==> src/rtl/sys_ctrl_if.sv <==
// Bus bundle between the command sequencer and its environment.
// The environment is the RX deserializer, register file, ALU and TX FIFO.
interface sys_ctrl_if #(
    parameter int width  = 8,
    parameter int ADDR_W = 4
);
    logic [width-1:0]   RX_P_DATA;
    logic               RX_D_VLD;
    logic [width-1:0]   RdData;
    logic               RdData_Valid;
    logic [2*width-1:0] ALU_OUT;
    logic               OUT_Valid;
    logic               FIFO_FULL;
    logic [ADDR_W-1:0]  Address;
    logic               WrEn;
    logic               RdEn;
    logic [width-1:0]   WrData;
    logic               ALU_EN;
    logic [3:0]         ALU_FUN;
    logic               CLK_EN;
    logic [width-1:0]   TX_DATA;
    logic               TX_WR;

    modport master (
        input  RX_P_DATA, RX_D_VLD, RdData, RdData_Valid, ALU_OUT, OUT_Valid, FIFO_FULL,
        output Address, WrEn, RdEn, WrData, ALU_EN, ALU_FUN, CLK_EN, TX_DATA, TX_WR
    );

    modport slave (
        output RX_P_DATA, RX_D_VLD, RdData, RdData_Valid, ALU_OUT, OUT_Valid, FIFO_FULL,
        input  Address, WrEn, RdEn, WrData, ALU_EN, ALU_FUN, CLK_EN, TX_DATA, TX_WR
    );
endinterface

==> src/rtl/sys_ctrl.sv <==
// Command sequencer: parses RX byte frames into register-file and ALU operations.
// It returns read data and ALU results byte-wise to the TX FIFO. Every output is registered.
module sys_ctrl #(
    parameter int width    = 8,
    parameter int ADDR_W   = 4,
    parameter int OPA_ADDR = 0,
    parameter int OPB_ADDR = 1
) (
    input  logic         CLK,
    input  logic         RST,
    sys_ctrl_if.master   bus
);
    localparam logic [width-1:0] CMD_WR     = width'(8'hAA);
    localparam logic [width-1:0] CMD_RD     = width'(8'hBB);
    localparam logic [width-1:0] CMD_ALU_OP = width'(8'hCC);
    localparam logic [width-1:0] CMD_ALU_NP = width'(8'hDD);
    localparam logic [ADDR_W-1:0] OPA_IDX   = ADDR_W'(OPA_ADDR);
    localparam logic [ADDR_W-1:0] OPB_IDX   = ADDR_W'(OPB_ADDR);

    typedef enum logic [3:0] {
        IDLE, WR_ADDR, WR_DATA, RD_ADDR, RD_WAIT, OP_A, OP_B,
        ALU_FUNC, ALU_WAIT, TX_LO, TX_HI, TX_RD
    } state_t;

    state_t             state_q, state_d;
    logic [ADDR_W-1:0]  addr_q, addr_d;
    logic [ADDR_W-1:0]  address_q, address_d;
    logic [width-1:0]   wrdata_q, wrdata_d;
    logic [width-1:0]   rdbyte_q, rdbyte_d;
    logic [2*width-1:0] result_q, result_d;
    logic [width-1:0]   txdata_q, txdata_d;
    logic [3:0]         alufun_q, alufun_d;
    logic               wren_q, wren_d;
    logic               rden_q, rden_d;
    logic               aluen_q, aluen_d;
    logic               clken_q, clken_d;
    logic               txwr_q, txwr_d;

    always_comb begin
        state_d   = state_q;
        addr_d    = addr_q;
        address_d = address_q;
        wrdata_d  = wrdata_q;
        rdbyte_d  = rdbyte_q;
        result_d  = result_q;
        txdata_d  = txdata_q;
        alufun_d  = alufun_q;
        wren_d    = 1'b0;
        rden_d    = 1'b0;
        aluen_d   = 1'b0;
        clken_d   = 1'b0;
        txwr_d    = 1'b0;

        case (state_q)
            IDLE: begin
                if (bus.RX_D_VLD) begin
                    case (bus.RX_P_DATA)
                        CMD_WR:     state_d = WR_ADDR;
                        CMD_RD:     state_d = RD_ADDR;
                        CMD_ALU_OP: state_d = OP_A;
                        CMD_ALU_NP: state_d = ALU_FUNC;
                        default:    state_d = IDLE;
                    endcase
                end
            end
            WR_ADDR: begin
                if (bus.RX_D_VLD) begin
                    addr_d  = bus.RX_P_DATA[ADDR_W-1:0];
                    state_d = WR_DATA;
                end
            end
            WR_DATA: begin
                if (bus.RX_D_VLD) begin
                    wren_d    = 1'b1;
                    address_d = addr_q;
                    wrdata_d  = bus.RX_P_DATA;
                    state_d   = IDLE;
                end
            end
            RD_ADDR: begin
                if (bus.RX_D_VLD) begin
                    rden_d    = 1'b1;
                    address_d = bus.RX_P_DATA[ADDR_W-1:0];
                    state_d   = RD_WAIT;
                end
            end
            RD_WAIT: begin
                if (bus.RdData_Valid) begin
                    rdbyte_d = bus.RdData;
                    state_d  = TX_RD;
                end
            end
            OP_A: begin
                if (bus.RX_D_VLD) begin
                    wren_d    = 1'b1;
                    address_d = OPA_IDX;
                    wrdata_d  = bus.RX_P_DATA;
                    state_d   = OP_B;
                end
            end
            OP_B: begin
                if (bus.RX_D_VLD) begin
                    wren_d    = 1'b1;
                    address_d = OPB_IDX;
                    wrdata_d  = bus.RX_P_DATA;
                    state_d   = ALU_FUNC;
                end
            end
            ALU_FUNC: begin
                if (bus.RX_D_VLD) begin
                    alufun_d = bus.RX_P_DATA[3:0];
                    aluen_d  = 1'b1;
                    clken_d  = 1'b1;
                    state_d  = ALU_WAIT;
                end
            end
            // The gated ALU clock stays on until the result strobe is consumed
            ALU_WAIT: begin
                if (bus.OUT_Valid) begin
                    result_d = bus.ALU_OUT;
                    state_d  = TX_LO;
                end else begin
                    clken_d  = 1'b1;
                end
            end
            TX_LO: begin
                if (!bus.FIFO_FULL) begin
                    txdata_d = result_q[width-1:0];
                    txwr_d   = 1'b1;
                    state_d  = TX_HI;
                end
            end
            TX_HI: begin
                if (!bus.FIFO_FULL) begin
                    txdata_d = result_q[2*width-1:width];
                    txwr_d   = 1'b1;
                    state_d  = IDLE;
                end
            end
            TX_RD: begin
                if (!bus.FIFO_FULL) begin
                    txdata_d = rdbyte_q;
                    txwr_d   = 1'b1;
                    state_d  = IDLE;
                end
            end
            default: state_d = IDLE;
        endcase
    end

    always_ff @(posedge CLK or negedge RST) begin
        if (!RST) begin
            state_q   <= IDLE;
            addr_q    <= '0;
            address_q <= '0;
            wrdata_q  <= '0;
            rdbyte_q  <= '0;
            result_q  <= '0;
            txdata_q  <= '0;
            alufun_q  <= '0;
            wren_q    <= 1'b0;
            rden_q    <= 1'b0;
            aluen_q   <= 1'b0;
            clken_q   <= 1'b0;
            txwr_q    <= 1'b0;
        end else begin
            state_q   <= state_d;
            addr_q    <= addr_d;
            address_q <= address_d;
            wrdata_q  <= wrdata_d;
            rdbyte_q  <= rdbyte_d;
            result_q  <= result_d;
            txdata_q  <= txdata_d;
            alufun_q  <= alufun_d;
            wren_q    <= wren_d;
            rden_q    <= rden_d;
            aluen_q   <= aluen_d;
            clken_q   <= clken_d;
            txwr_q    <= txwr_d;
        end
    end

    assign bus.Address = address_q;
    assign bus.WrEn    = wren_q;
    assign bus.RdEn    = rden_q;
    assign bus.WrData  = wrdata_q;
    assign bus.ALU_EN  = aluen_q;
    assign bus.ALU_FUN = alufun_q;
    assign bus.CLK_EN  = clken_q;
    assign bus.TX_DATA = txdata_q;
    assign bus.TX_WR   = txwr_q;
endmodule

==> src/flat_wrapper.sv <==
// flat-port wrapper written by rule: the top's interface ports become plain ports
module sys_ctrl_flat 
#(
    parameter int width    = 8,
    parameter int ADDR_W   = 4,
    parameter int OPA_ADDR = 0,
    parameter int OPB_ADDR = 1
)
  (CLK, RST, bus_RX_P_DATA, bus_RX_D_VLD, bus_RdData, bus_RdData_Valid, bus_ALU_OUT, bus_OUT_Valid, bus_FIFO_FULL, bus_Address, bus_WrEn, bus_RdEn, bus_WrData, bus_ALU_EN, bus_ALU_FUN, bus_CLK_EN, bus_TX_DATA, bus_TX_WR);
  sys_ctrl_if #(.width(width), .ADDR_W(ADDR_W)) bus_i ();
  input  logic CLK;
  input  logic RST;
  input wire logic [$bits(bus_i.RX_P_DATA)-1:0] bus_RX_P_DATA;
  input wire logic [$bits(bus_i.RX_D_VLD)-1:0] bus_RX_D_VLD;
  input wire logic [$bits(bus_i.RdData)-1:0] bus_RdData;
  input wire logic [$bits(bus_i.RdData_Valid)-1:0] bus_RdData_Valid;
  input wire logic [$bits(bus_i.ALU_OUT)-1:0] bus_ALU_OUT;
  input wire logic [$bits(bus_i.OUT_Valid)-1:0] bus_OUT_Valid;
  input wire logic [$bits(bus_i.FIFO_FULL)-1:0] bus_FIFO_FULL;
  output wire logic [$bits(bus_i.Address)-1:0] bus_Address;
  output wire logic [$bits(bus_i.WrEn)-1:0] bus_WrEn;
  output wire logic [$bits(bus_i.RdEn)-1:0] bus_RdEn;
  output wire logic [$bits(bus_i.WrData)-1:0] bus_WrData;
  output wire logic [$bits(bus_i.ALU_EN)-1:0] bus_ALU_EN;
  output wire logic [$bits(bus_i.ALU_FUN)-1:0] bus_ALU_FUN;
  output wire logic [$bits(bus_i.CLK_EN)-1:0] bus_CLK_EN;
  output wire logic [$bits(bus_i.TX_DATA)-1:0] bus_TX_DATA;
  output wire logic [$bits(bus_i.TX_WR)-1:0] bus_TX_WR;
  assign bus_i.RX_P_DATA = bus_RX_P_DATA;
  assign bus_i.RX_D_VLD = bus_RX_D_VLD;
  assign bus_i.RdData = bus_RdData;
  assign bus_i.RdData_Valid = bus_RdData_Valid;
  assign bus_i.ALU_OUT = bus_ALU_OUT;
  assign bus_i.OUT_Valid = bus_OUT_Valid;
  assign bus_i.FIFO_FULL = bus_FIFO_FULL;
  assign bus_Address = bus_i.Address;
  assign bus_WrEn = bus_i.WrEn;
  assign bus_RdEn = bus_i.RdEn;
  assign bus_WrData = bus_i.WrData;
  assign bus_ALU_EN = bus_i.ALU_EN;
  assign bus_ALU_FUN = bus_i.ALU_FUN;
  assign bus_CLK_EN = bus_i.CLK_EN;
  assign bus_TX_DATA = bus_i.TX_DATA;
  assign bus_TX_WR = bus_i.TX_WR;
  sys_ctrl #(.width(width), .ADDR_W(ADDR_W), .OPA_ADDR(OPA_ADDR), .OPB_ADDR(OPB_ADDR)) u_core (.CLK(CLK), .RST(RST), .bus(bus_i));
endmodule
==> config.mk <==
export PLATFORM = ihp-sg13g2
export DESIGN_NAME = sys_ctrl_flat
export DESIGN_NICKNAME = d
export VERILOG_FILES = /design/src/rtl/sys_ctrl_if.sv /design/src/rtl/sys_ctrl.sv /design/src/flat_wrapper.sv
export SDC_FILE = /design/constraint.sdc
export NUM_CORES = 1
export LEC_CHECK = 0
export BUFFER_PORTS_ARGS = -buffer_cell sg13g2_buf_2
export CAP_MARGIN = 15
export CORE_ASPECT_RATIO = 1.1
export CORE_MARGIN = 30
export CORE_UTILIZATION = 58
export DETAILED_ROUTE_END_ITERATION = 10
export PLACE_DENSITY = 0.95
export SYNTH_ARGS = -nofsm -noshare
export SYNTH_HDL_FRONTEND = slang
export SYNTH_SLANG_ARGS = --single-unit
==> constraint.sdc <==
create_clock -name CLK -period 2.4 [get_ports CLK]
set_clock_uncertainty 0.05 [all_clocks]
set_input_delay 0.24 -clock CLK [delete_from_list [all_inputs] [get_ports CLK]]
set_output_delay 0.24 -clock CLK [all_outputs]
set_load 0.005 [all_outputs]
==> key figures, run 1 <==
Clock tree
  • CTS resizes: 0
  • TritonCTS clock tree: done
  • CTS Buffer Depth: 2
  • Hold bufs inserted after CTS: 0
  • Worst-Skew Late Latency: around 0.32 ns
  • Post-CTS Setup Repair Bufs: 0
  • Root Driver: buf_4
  • CTS HTree Levels: 4
  • Total clock sinks: slightly above 60
  • Num CTS Buffers: 17
  • Clk slew on worst S/H paths: ~0.03 ns

Routing
  • Drt first pass iters: 4
  • Number of DRC markers in iteration 0: roughly 140
  • Metal3 routed WL: 4232 um
  • Metal2 wire length: 5762 um
  • Metal4 wire len: 525 um
  • Total routed wirelength: 10530 um
  • Routed WL per cell: between 30 and 40 um
  • Vias per cell: 6.324
  • Total number of vias: about 2.1k
  • Antenna viol nets, final: 0
  • # DRC: 0

Worst hold path
  • Worst Hold Class: in2reg
  • Min-Delay Path Depth: 2
  • Worst Hold Launch: bus_ALU_OUT[12]
  • WHS Endpoint: u_core.result_q[12]

Critical path
  • Buf/Inv on CP: 2
  • CP startpoint kind: flop
  • Worst r2r path cells: 5
  • Worst Path Max Fanout: 8
  • Worst path arrival time: 1.52 ns
  • Reg2reg end: u_core.result_q[10]
  • CP Capture Type: flop
  • Worst path max stage delay: around 0.24 ns
  • Critical path, cell by cell: buf_1 > nor2b_2 > nand3_1 > buf_1 > mux2_1
  • Crit path kind: reg2reg
  • Cell family with most CP delay: buffers and inverters
  • Slowest cell on the critical path: buf_1
  • R2R setup slack: 1.03 ns
  • WP data required: 2.55 ns
  • Most used cell, CP: buf_1
  • Critical R2R Launch: u_core.state_q[2]

Yosys
  • Top cells by area, synth: dfrbpq_1, mux2_1, o21ai_1, nand2_1, a21oi_1
  • Yosys synthesis warning count: 1
  • Cell area after synthesis: between 0.005 and 0.006 mm2
  • Synth top area share: 0.5804
  • Syn_area_per_cell: 21.73 um2
  • Yosys cell types: 30
  • Mapped Cells: approximately 240
  • Syn Nets: ~280
  • Synth Register Bits: 61
  • Post-synthesis sequential area ratio: 0.5804
  • Top cell type by total area after synthesis: dfrbpq_1

Cells and area
  • Multi-input gate area: 0.001923 mm2
  • P&R area growth vs syn: 18.89%
  • Commonest non-fill, non-tap cell in the layout: buf_2
  • Register Area: 0.002988 mm2
  • Final nets: 370
  • Fill count: 379
  • Commonest non-fill, non-tap cells in the layout: buf_2, dfrbpq_1, mux2_1, buf_1
  • Cell area after layout: 0.006122 mm2
  • Antenna Cells: 0
  • Share of layout cells above drive strength 1: 0.2853

Power
  • Static Leak: 0.2136 uW
  • Worst vdd ir: 9937 uV
  • Pwr/cell area: 647.4 mW/mm2

Place
  • PortBufs: between 60 and 70
  • GPL Wtd Cong: 0.5263
  • DP HPWL: 8294 um
  • Placed inst area: 0.005714 mm2

STA
  • Max-slew headroom: 0.8064
  • Fin crit share: 0.5690
  • Tightest Pin Transition: 0.4855 ns
  • Fmax achieved: roughly 730 MHz
  • Sum Neg Setup Slack: 0 ns
  • RSZ-0062 raised after global routing: no
  • Max-slew violations: 0
  • Setup Viol. Count Final: 0
  • Tmin final: roughly 1.4 ns
  • Max-fanout violation count: 1
  • Final Hold Viols: 0

GRT
  • First-pass GRT wire length: 15750 um
  • Largest net degree at the start of global routing: 17
  • Grt ovf: 0
  • Number of global-route vias before repair: 2222
  • GR Util All Layers: 0.06178
  • Initial antenna violation count: 0

Status
  • Outcome: finished, violations left
  • Failing checks: fanout limit

Die
  • # IOs: 67
  • Die height: between 150 and 200 um
  • Core Footprint: 0.008774 mm2
  • Tap cells: 0
  • Die area: 0.02380 mm2
  • Initial Utilization: 0.5868
  • Die width: 149.8 um
  • Core Rows: 26

Flow run
  • Maxcap violations: 0
## per-stage QoR
step / setup slack (ns) / std cells / util / hold slack, ns / power, uW
floorplan: 1.299 / 237 / - / 0.2275 / 2852
global placement: 1.106 / 313 / 0.6512 / 0.2302 / 3124
detailed placement: 1.063 / 313 / 0.6512 / 0.2430 / 3187
CTS: 1.037 / 333 / 0.6977 / 0.04024 / 3995
global route: 0.9385 / 333 / 0.6977 / 0.02054 / 4148
finish: 1.034 / 333 / 0.6977 / 0.05788 / 3963
## power by group
group	internal (uW)	switching, uW
Sequential	2010	173
Combinational	535	462
Clock	504	275
Total	3050	911
## registers in the layout, summed over array words and instances (netlist names), 4 cells and up
name	cells
u_core.rdbyte_q	8
u_core.result_q	16
u_core.bus.Address	4
u_core.bus.ALU_FUN	4
u_core.state_q	4
u_core.bus.TX_DATA	8
u_core.addr_q	4
u_core.bus.WrData	8
## synthesized netlist by cell type, drive strengths merged
| cell type | instances |
|---|---|
| xor2 | 2 |
| dfrbpq | 61 |
| nand3 | 3 |
| or2 | 2 |
| nor3 | 3 |
| a21oi | 14 |
| mux2 | 51 |
| and2 | 2 |
| buf | 11 |
| nor2b | 16 |
| nand3b | 1 |
| nor2 | 14 |
| nand2b | 2 |
| inv | 6 |
| a22oi | 8 |
| a21o | 1 |
| nand2 | 20 |
| nand4 | 1 |
| nor4 | 1 |
| o21ai | 18 |
## layout make-up
cell class / count / area share
clock inverter: 3 / 0.002667
clock buffer: 17 / 0.06402
multi-input combinational: 159 / 0.3142
timing repair buffer: 87 / 0.1227
inverter: 6 / 0.008299
sequential: 61 / 0.4881
## cell families (layout without fill, tap and decap cells)
family,count (synthesis),in the layout,share of synthesized area
simple gates,65,65,0.1117
mux,51,51,0.1804
flops,61,61,0.5804
buf+inv,17,113,0.04616
xor+xnor,2,2,0.005638
compound gates,41,41,0.07570
## worst reg2reg max path: stages (launching register included)
cell      delay (ns)
dfrbpq_1        0.20
buf_1           0.20
nor2b_2         0.16
nand3_1         0.22
buf_1           0.24
mux2_1          0.18
## routing by layer
| metal | part of all wire | global-route usage |
|---|---|---|
| Metal5 | 0.0010 | 0 |
| Metal4 | 0.050 | 0.001497 |
| Metal3 | 0.40 | 0.09233 |
| Metal2 | 0.55 | 0.1598 |
## worst max-delay path by stage
stage	startpoint	end	slack, ns	cells after the start
after floorplan	u_core.state_q[1]	u_core.rdbyte_q[0]	1.30	4
after global routing	u_core.state_q[2]	u_core.result_q[6]	0.94	5
after CTS	u_core.state_q[2]	u_core.result_q[6]	1.04	5
final	u_core.state_q[2]	u_core.result_q[10]	1.03	5
after global placement	u_core.state_q[2]	u_core.rdbyte_q[3]	1.11	4
after detailed placement	u_core.state_q[0]	u_core.bus.TX_DATA[7]	1.06	6
(Power assumes the default switching activity.)
==> run 2, diff against run 1 <==
--- a/config.mk
+++ b/config.mk
@@ -5,13 +5,14 @@
 export SDC_FILE = /design/constraint.sdc
 export NUM_CORES = 1
 export LEC_CHECK = 0
+export ABC_AREA = 1
 export BUFFER_PORTS_ARGS = -buffer_cell sg13g2_buf_2
 export CAP_MARGIN = 15
 export CORE_ASPECT_RATIO = 1.1
 export CORE_MARGIN = 30
-export CORE_UTILIZATION = 58
+export CORE_UTILIZATION = 54
 export DETAILED_ROUTE_END_ITERATION = 10
-export PLACE_DENSITY = 0.95
+export PLACE_DENSITY = 0.9
 export SYNTH_ARGS = -nofsm -noshare
 export SYNTH_HDL_FRONTEND = slang
 export SYNTH_SLANG_ARGS = --single-unit
==> constraint.sdc (replaced) <==
create_clock -name CLK -period 1.3 [get_ports CLK]
set_clock_uncertainty 0.05 [all_clocks]
set_input_delay 0.13 -clock CLK [delete_from_list [all_inputs] [get_ports CLK]]
set_output_delay 0.13 -clock CLK [all_outputs]
set_load 0.005 [all_outputs]
==> run 2 against run 1 <==
The flow still finishes with violations (fanout limit). Via count grew 18%. Flip-flop and latch count is the same. Clock power grew 85%. Power grew 60%. Wire length grew 10%. Cell count grew 30%. Die area grew 4.0%. Combinational power grew 25%. Worst setup slack lost 0.98 ns. Maximum frequency grew 9.3%.
==> key figures, run 2 <==
Critical path
  • Worst r2r path cells: 6
  • WP data required: 1.46 ns
  • Cell depth of the worst setup path: 6
  • Crit path capture: u_core.rdbyte_q[7]
  • Slowest cell on the critical path: dfrbpq_1
  • Cell family with most CP delay: simple AND/OR/NAND/NOR gates
  • Reg2reg end: u_core.rdbyte_q[7]
  • CP Launch Point: u_core.state_q[2]
  • Worst path arrival time: 1.41 ns
  • Worst Path Max Fanout: 8
  • Worst path max stage delay: about 0.25 ns
  • CP Capture Type: flop
  • Buf/Inv on CP: 2
  • Most used cell, CP: nor2_1
  • Critical R2R Launch: u_core.state_q[2]
  • Critical path, cell by cell: inv_2 > nor2_1 > nand3_1 > buf_1 > nor2_1 > a21oi_1
  • Crit path kind: reg2reg
  • R2R setup slack: slightly above 0.05 ns
  • CP startpoint kind: flop

Clock tree
  • Root Driver: buf_4
  • Total clock sinks: 61
  • Post-CTS Setup Repair Bufs: 0
  • Clk slew on worst S/H paths: 0.03 ns
  • CTS Buffer Depth: 2
  • Num CTS Buffers: 17
  • CTS HTree Levels: 4
  • TritonCTS clock tree: done
  • Worst-Skew Late Latency: around 0.33 ns

Flow run
  • Maxcap violations: 0

Yosys
  • Top cell type by total area after synthesis: dfrbpq_1
  • Yosys synthesis warning count: 1
  • Top cells by area, synth: dfrbpq_1, nand2_1, mux2_1, o21ai_1, nor2_1
  • Count leader, synth: nand2_1
  • Mapped Cells: between 200 and 300
  • Yosys cell types: 24
  • Synth Flop Type: dfrbpq_1
  • Syn Nets: 333
  • Syn_area_per_cell: 17.31 um2
  • Synth top area share: 0.5851
  • Synth Register Bits: 61
  • Post-synthesis sequential area ratio: 0.5851
  • Cell area after synthesis: 0.005108 mm2
  • Synth top cells by count: nand2_1, dfrbpq_1, inv_1

Worst hold path
  • Worst Hold Class: in2reg

STA
  • Sum Neg Setup Slack: 0 ns
  • RSZ-0062 raised after global routing: no
  • Tightest Pin Transition: 0.2349 ns
  • Max-fanout violation count: 1
  • Fmax achieved: 800.2 MHz
  • Fin crit share: 0.9613
  • Max-slew violations: 0
  • Setup Viol. Count Final: 0
  • Max-slew headroom: 0.9063
  • Tmin final: around 1.2 ns
  • Final Hold Viols: 0

Routing
  • Vias per cell: 5.730
  • Number of DRC markers in iteration 0: about 160
  • # DRC: 0
  • Routed WL per cell: about 27 um
  • Total number of vias: 2481
  • Drt first pass iters: 4
  • Antenna viol nets, final: 0
  • Total routed wirelength: around 12000 um

Place
  • PortBufs: 66
  • Placed inst area: slightly below 0.006 mm2
  • GPL Wtd Cong: 0.5366
  • DP HPWL: 8714 um

Cells and area
  • Final nets: 470
  • Final core occ: 0.7490
  • Top reg by flops: u_core.result_q
  • Fill count: roughly 380
  • P&R area growth vs syn: 32.82%
  • Commonest non-fill, non-tap cell in the layout: nand2_1
  • Max reg flops: 16
  • Cell area after layout: approximately 0.0068 mm2
  • Antenna Cells: 0
  • Commonest non-fill, non-tap cells in the layout: nand2_1, buf_2, dfrbpq_1, dlygate4sd3_1, inv_1
  • Share of layout cells above drive strength 1: 0.2240

Die
  • Die width: between 150 and 200 um
  • Core Rows: 26
  • Die area: 0.02474 mm2
  • Die height: 162 um
  • Tap cells: 0
  • Core Footprint: 0.009057 mm2
  • # IOs: 67
  • Initial Utilization: 0.5639

Status
  • Failing checks: fanout limit
  • Outcome: finished, violations left

Power
  • Pwr/cell area: 937.0 mW/mm2
  • Worst vdd ir: roughly 7700 uV
  • Static Leak: 0.1976 uW

GRT
  • Number of global-route vias before repair: between 2k and 2.5k
  • Grt ovf: 0
  • Initial antenna violation count: 0
  • First-pass GRT wire length: ~17000 um
  • GR Util All Layers: 0.06427
  • Largest net degree at the start of global routing: 17
run 2: cell types whose count changed in the layout (fill, tap and decap cells not counted), moves of 9 or more:
cell           previous run  this run
dlygate4sd3_1             0        33
mux2_1                   49        23
nor2_1                   12        21
nand3_1                   3        17
inv_1                     7        28
nand2_1                  18        79
nor2b_1                  14         3
run 2: what timing repair did:
| item | 4_1_cts | 5_1_grt |
|---|---|---|
| endpoints found under the hold margin | 32 | 3 |
| endpoints found under the setup margin | 0 | 2 |
| hold buffers | 31 | 2 |
| gates resized for setup | 0 | 1 |
run 2: layout make-up:
| type | count | area, um2 | area share |
|---|---|---|---|
| repair buffers | 124 | 1337 | 0.1971 |
| clock buffers | 17 | 391.9 | 0.05777 |
| clock inverters | 3 | 16.33 | 0.002407 |
| inverters | 28 | 161.5 | 0.02380 |
| flip-flops and latches | 61 | 2988 | 0.4405 |
| multi-input cells | 200 | 1889 | 0.2784 |
run 2: where the power goes:
part,internal [uW],switching (uW)
clock,932,506
combinational,632,618
sequential,3420,252
run 2: per-layer routing:
layer	GRT usage	vias to the layer above	routed length [um]
Metal3	0.09559	73	4752
Metal4	0.003306	0	430
Metal1	-	1293	-
Metal5	0	-	0
Metal2	0.1673	1115	6402
run 2: how the worst min path moves through the flow:
stage / from / to / slack (ns) / cells past startpoint
finish: bus_RX_D_VLD / u_core.bus.WrData[0] / 0.01 / 3
global route: bus_RX_D_VLD / u_core.bus.WrData[0] / 0.007 / 3
CTS: bus_RX_D_VLD / u_core.bus.RdEn / 0.002 / 3
detailed placement: u_core.bus.WrData[5] / u_core.bus.WrData[5] / 0.24 / 2
global placement: u_core.bus.TX_DATA[7] / u_core.bus.TX_DATA[7] / 0.23 / 2
floorplan: RST / u_core.addr_q[0] / 0.18 / 0
run 2: tightest hold or removal path, stage by stage:
cell	delay, ns
buf_2	0.09
nand2_2	0.08
o21ai_1	0.06
run 2: through the flow:
| stage | hold slack [ns] | cells | worst slack (ns) | total power (uW) |
|---|---|---|---|---|
| global placement | 0.2255 | 380 | 0.1146 | 4781 |
| detailed placement | 0.2360 | 380 | 0.06030 | 4854 |
| floorplan | 0.1770 | 295 | 0.3000 | 4334 |
| finish | 0.01060 | 433 | 0.05027 | 6357 |
| global route | 0.006770 | 433 | 0.01031 | 6641 |
| CTS | 0.002015 | 431 | 0.05935 | 6351 |
run 2: cells by family (layout without fill, tap and decap cells):
kind of cell | after synthesis | in the layout | share of synthesized area
muxes | 23 | 23 | 0.08171
AOI/OAI and AO/OA | 36 | 36 | 0.06638
DFF | 61 | 61 | 0.5851
buffers and inverters | 34 | 172 | 0.04583
and+or+nand+nor | 141 | 141 | 0.2210
